$ cat src/rtl/spi_clock_gen.sv
// SPI master serial-clock generator: paces sclk from a programmable divider and frames each transfer with go_busy/done.
// Optional build macro SPI_CLKGEN_CPOL_EN adds the cpol input and a programmable sclk idle level.
module spi_clock_gen #(
  parameter int DIV_W = 16
) (
  input  logic             clk,
  input  logic             reset,
  input  logic             go,
  input  logic [DIV_W-1:0] divider,
  input  logic [6:0]       char_len,
`ifdef SPI_CLKGEN_CPOL_EN
  input  logic             cpol,
`endif
  output logic             sclk,
  output logic             go_busy,
  output logic             pos_edge,
  output logic             neg_edge,
  output logic             done,
  output logic [1:0]       dbg_state
);

  // go is sampled only in IDLE; divider/char_len are captured there and held for the whole transfer.
  typedef enum logic [1:0] {
    IDLE = 2'd0,
    BUSY = 2'd1,
    DONE = 2'd2
  } state_e;

  state_e           state_q, state_d;
  logic [DIV_W-1:0] div_q, div_d;
  logic [DIV_W-1:0] cnt_q, cnt_d;
  logic [6:0]       len_q, len_d;
  logic [7:0]       edges_q, edges_d;
  logic             sclk_q, sclk_d;
  logic             busy_q, busy_d;
  logic             pos_q, pos_d;
  logic             neg_q, neg_d;
  logic             done_q, done_d;
  logic             idle_lvl;

`ifdef SPI_CLKGEN_CPOL_EN
  assign idle_lvl = cpol;
`else
  assign idle_lvl = 1'b0;
`endif

  always_ff @(posedge clk or negedge reset) begin
    if (!reset) begin
      state_q <= IDLE;
      div_q   <= '0;
      cnt_q   <= '0;
      len_q   <= '0;
      edges_q <= '0;
      sclk_q  <= 1'b0;
      busy_q  <= 1'b0;
      pos_q   <= 1'b0;
      neg_q   <= 1'b0;
      done_q  <= 1'b0;
    end else begin
      state_q <= state_d;
      div_q   <= div_d;
      cnt_q   <= cnt_d;
      len_q   <= len_d;
      edges_q <= edges_d;
      sclk_q  <= sclk_d;
      busy_q  <= busy_d;
      pos_q   <= pos_d;
      neg_q   <= neg_d;
      done_q  <= done_d;
    end
  end

  always_comb begin
    state_d = state_q;
    div_d   = div_q;
    cnt_d   = cnt_q;
    len_d   = len_q;
    edges_d = edges_q;
    sclk_d  = sclk_q;
    busy_d  = busy_q;
    pos_d   = 1'b0;
    neg_d   = 1'b0;
    done_d  = 1'b0;
    case (state_q)
      IDLE: begin
        sclk_d = idle_lvl;
        busy_d = 1'b0;
        if (go) begin
          div_d   = divider;
          len_d   = char_len;
          cnt_d   = div_d;
          // 2*N in 8 bits: a length of 128 (encoded 0) loads 0 and wraps
          // through 255 on its first edge, giving exactly 256 edges.
          edges_d = {len_d, 1'b0};
          busy_d  = 1'b1;
          state_d = BUSY;
        end
      end
      BUSY: begin
        if (cnt_q != '0) begin
          cnt_d = cnt_q - DIV_W'(1);
        end else begin
          sclk_d  = ~sclk_q;
          pos_d   = ~sclk_q;
          neg_d   = sclk_q;
          cnt_d   = div_q;
          edges_d = edges_q - 8'd1;
          if (edges_q == 8'd1) begin
            busy_d  = 1'b0;
            done_d  = 1'b1;
            state_d = DONE;
          end
        end
      end
      DONE: begin
        busy_d  = 1'b0;
        state_d = IDLE;
      end
      default: begin
        busy_d  = 1'b0;
        state_d = IDLE;
      end
    endcase
  end

  assign sclk      = sclk_q;
  assign go_busy   = busy_q;
  assign pos_edge  = pos_q;
  assign neg_edge  = neg_q;
  assign done      = done_q;
  assign dbg_state = state_q;

endmodule

$ cat config.mk
export PLATFORM = asap7
export DESIGN_NAME = spi_clock_gen
export DESIGN_NICKNAME = d
export VERILOG_FILES = /design/src/rtl/spi_clock_gen.sv
export SDC_FILE = /design/constraint.sdc
export NUM_CORES = 1
export LEC_CHECK = 0
export BUFFER_PORTS_ARGS = -buffer_cell BUFx2_ASAP7_75t_R
export CAP_MARGIN = 20
export CORE_MARGIN = 0.75
export CORE_UTILIZATION = 50
export CORNER = WC
export CTS_CLUSTER_DIAMETER = 20
export DETAILED_ROUTE_END_ITERATION = 10
export PLACE_DENSITY = 0.72
export SLEW_MARGIN = 20
export SYNTH_ARGS = -nofsm -noshare
export SYNTH_HDL_FRONTEND = slang
export SYNTH_SLANG_ARGS = --single-unit
$ cat constraint.sdc
# times in ps, capacitances in fF
create_clock -name clk -period 445 [get_ports clk]
set_clock_uncertainty 15 [all_clocks]
set_input_delay 66.75 -clock clk [delete_from_list [all_inputs] [get_ports clk]]
set_output_delay 66.75 -clock clk [all_outputs]
set_load 2 [all_outputs]
==> run_results.csv <==
group,metric,value,unit
status,status,"finished clean",
synth,synth_cell_types,37,
drt,vias,3034,
finish,layout_commonest_cell,"BUFx2",
worst_setup_path,setup.worst_path.start,"cnt_q[3]$_DFFE_PN0P_",
clock_tree,clkLatencyLatePin,84,ps
power,seqPwrFrac,0.444,
power,pwr-share-comb,0.357,
power,switching_share,0.318,
worst_setup_path,worst-path-max-fanout,17,
timing,worst_pin_slew,181,ps
synth,synth-xor-area-share,0.0431,
clock_tree,ctsResizeCount,0,
clock_tree,h-tree-depth,2,
placement,numPortBuffers,32,
die,dieArea,112,um2
finish,syn2layout_area_growth,20.2,%
finish,drive_above_1_share,0.349,
finish,register_area,17.8,um2
timing,period_share,0.962,
die,rows,33,
synth,avgSynthCellArea,0.148,um2
die,start_util,0.511,
clock_tree,cts_root_buffer,"BUFx2",
global_route,grt_overflow,0,
clock_tree,cts.clk_slew.worst_paths,67,ps
synth,yosysSeqAreaShare,0.431,
power,p_sw,0.0000859,W
synth,synth_area_leaders,"DFFASRHQNx1, AO21x1, NOR2x1, NAND2x1, AND3x1",
timing,whs,4.66,ps
global_route,track_usage,0.0907,
worst_setup_path,required,488,ps
synth,synth_seq_cells,47,
drt,detail-route-antenna-nets,0,
worst_setup_path,path_cells,"AND4x1 > AND2x4 > AND2x2 > AO221x1 > AO32x1",
die,die_x,10.6,um
finish,final_util,0.614,
power,p_leak,491,nW
synth,yosysTopAreaCell,"DFFASRHQNx1",
worst_setup_path,crit_buf_inv,0,
synth,synth-compound-area-share,0.239,
clock_tree,clockBufferDepth,2,
synth,synthAdderAreaFrac,0,
finish,final_cell_area,49.6,um2
placement,place_area,47.4,um2
die,dieHeight,10.6,um
worst_setup_path,crit_type,"reg2reg",
synth,yosys_warnings,1,
drt,routedWlPerCell,1.74,um
die,ios,33,
worst_setup_path,r2r-start,"cnt_q[3]$_DFFE_PN0P_",
worst_setup_path,cpPeakStageDelay,101,ps
timing,hold_violations,0,
synth,yosysTopAreaCellShare,0.431,
drt,drc,0,
worst_setup_path,critPathArrivalTime,471,ps
synth,synth_comb_area_leader,"compound AO/OA/AOI/OAI gates",
timing,setup_violations,0,
hold_path,min-delay-start,"char_len[5]",
timing,clock.fmax,2340,MHz
drt,postRouteWirelength,792,um
finish,fill_cells,442,
run,drv_cap,0,
drt,dr.pass1.iters,4,
worst_setup_path,crit_slowest_cell,"DFFASRHQNx1",
finish,nets,415,
finish,diodes,0,
power,p_int,0.000184,W
clock_tree,cts_buffers,5,
synth,syn_area,41.3,um2
worst_setup_path,crit_path_end_kind,"flip-flop",
synth,postSynthCellCount,280,
timing,rsz0062_at_grt,"no",
timing,fin_crit,428,ps
placement,dp_hpwl,592,um
power,cellPowerDensity,5450,nW/um2
synth,synthArstFlopShare,1.00,
global_route,grt_max_degree,29,
global_route,grt_pass1_vias,2895,
power,p_clk_frac,0.200,
synth,ys.flop_type,"DFFASRHQNx1",
power,peakVddDrop,1.57,mV
drt,vias_per_cell,6.65,
timing,relSlewSlack,0.435,
clock_tree,cts.sinks,47,
timing,tns,0,ps
drt,drt_iter0_markers,70,
synth,synth_simple_gate_area_share,0.208,
timing,drv_slew,0,
die,core_area,80.8,um2
placement,gp_congestion,0.567,
worst_setup_path,cp_top_family,"simple AND/OR/NAND/NOR gates",
worst_setup_path,start_kind,"flip-flop",
finish,multi_input_area,20.3,um2
finish,mostFrequentLayoutCells,"BUFx2, DFFASRHQNx1, TIEHIx1",
hold_path,hold_path_class,"in2reg",
global_route,grt_pass1_wl,1.30,mm
clock_tree,cts_tree,"done",
-- cell type report --
class / count / share of cell area
tie: 47 / 0.0414
timing repair buffer: 80 / 0.119
clock inverter: 1 / 0.00147
inverter: 20 / 0.0179
sequential: 47 / 0.359
clock buffer: 7 / 0.0150
multi-input combinational: 188 / 0.408
tap: 66 / 0.0388
-- cell families after synthesis --
kind of cell / Yosys count
AOI/OAI and AO/OA: 86
DFF: 47
xor gates and xnor gates: 11
other: 1
and+or+nand+nor: 91
buffers and inverters: 44
-- registers in the layout, summed over array words and instances, names as in the netlist --
register   cells
dbg_state      2
sclk           1
neg_edge       1
div_q         16
pos_edge       1
edges_q        8
go_busy        1
cnt_q         16
done           1
-- per-layer routing --
layer  global-route usage  wire length, um  up-vias
M7                      0                0        -
M6                      0                0        0
M5                 0.0231               19        0
M4                 0.0211               71       28
M3                  0.187              397      173
M2                  0.211              304     1679
M1                      -                -     1154
-- synth_stat cells (all sizes together), types with 7 or more instances --
master / number
DFFASRHQN: 47
NOR2: 21
NAND2: 20
BUF: 24
AO21: 28
OA211: 7
INV: 20
AND3: 17
AO221: 7
OAI21: 8
OA21: 12
AND4: 12
XNOR2: 7
AND2: 10
-- through the flow --
stage / setup WS, ps / power [W] / std cells
2_1_floorplan: 9.51 / 0.000206 / 326
3_3_place_gp: 34.8 / 0.000215 / 429
3_5_place_dp: 30.7 / 0.000216 / 429
4_1_cts: 19.2 / 0.000270 / 455
5_1_grt: 3.65 / 0.000280 / 456
6_report: 17.0 / 0.000270 / 456
-- tightest hold or removal path, stage by stage --
cell and delay (ps):
BUFx2 24, NOR2x1 14, AO21x1 23, OAI22x1 13
-- repair_timing --
item,CTS,global route
setup buffers,0,0
hold buffers,18,1
endpoints found under the hold margin,39,1
-- final timing paths --
check                                         end  slack (ps)  cells after the start
max                         cnt_q[14]$_DFFE_PN0P_          17                      5
max reg2reg                 cnt_q[14]$_DFFE_PN0P_          17                      5
min                        edges_q[6]$_DFFE_PN0P_           5                      4
max in group asynchronous    div_q[0]$_DFFE_PN0P_         353                      3
min reg2reg                edges_q[6]$_DFFE_PN0P_          68                      1
min in group asynchronous  edges_q[4]$_DFFE_PN0P_           9                      3
-- power by group through the flow --
stage	sequential (W)	clock, W	combinational, W
2_1_floorplan	0.000127	0	0.0000785
3_3_place_gp	0.000122	0	0.0000929
6_report	0.000120	0.0000540	0.0000964
4_1_cts	0.000120	0.0000544	0.0000961
5_1_grt	0.000121	0.0000578	0.000101
3_5_place_dp	0.000122	0	0.0000940
Power figures use the tool's default switching activity.
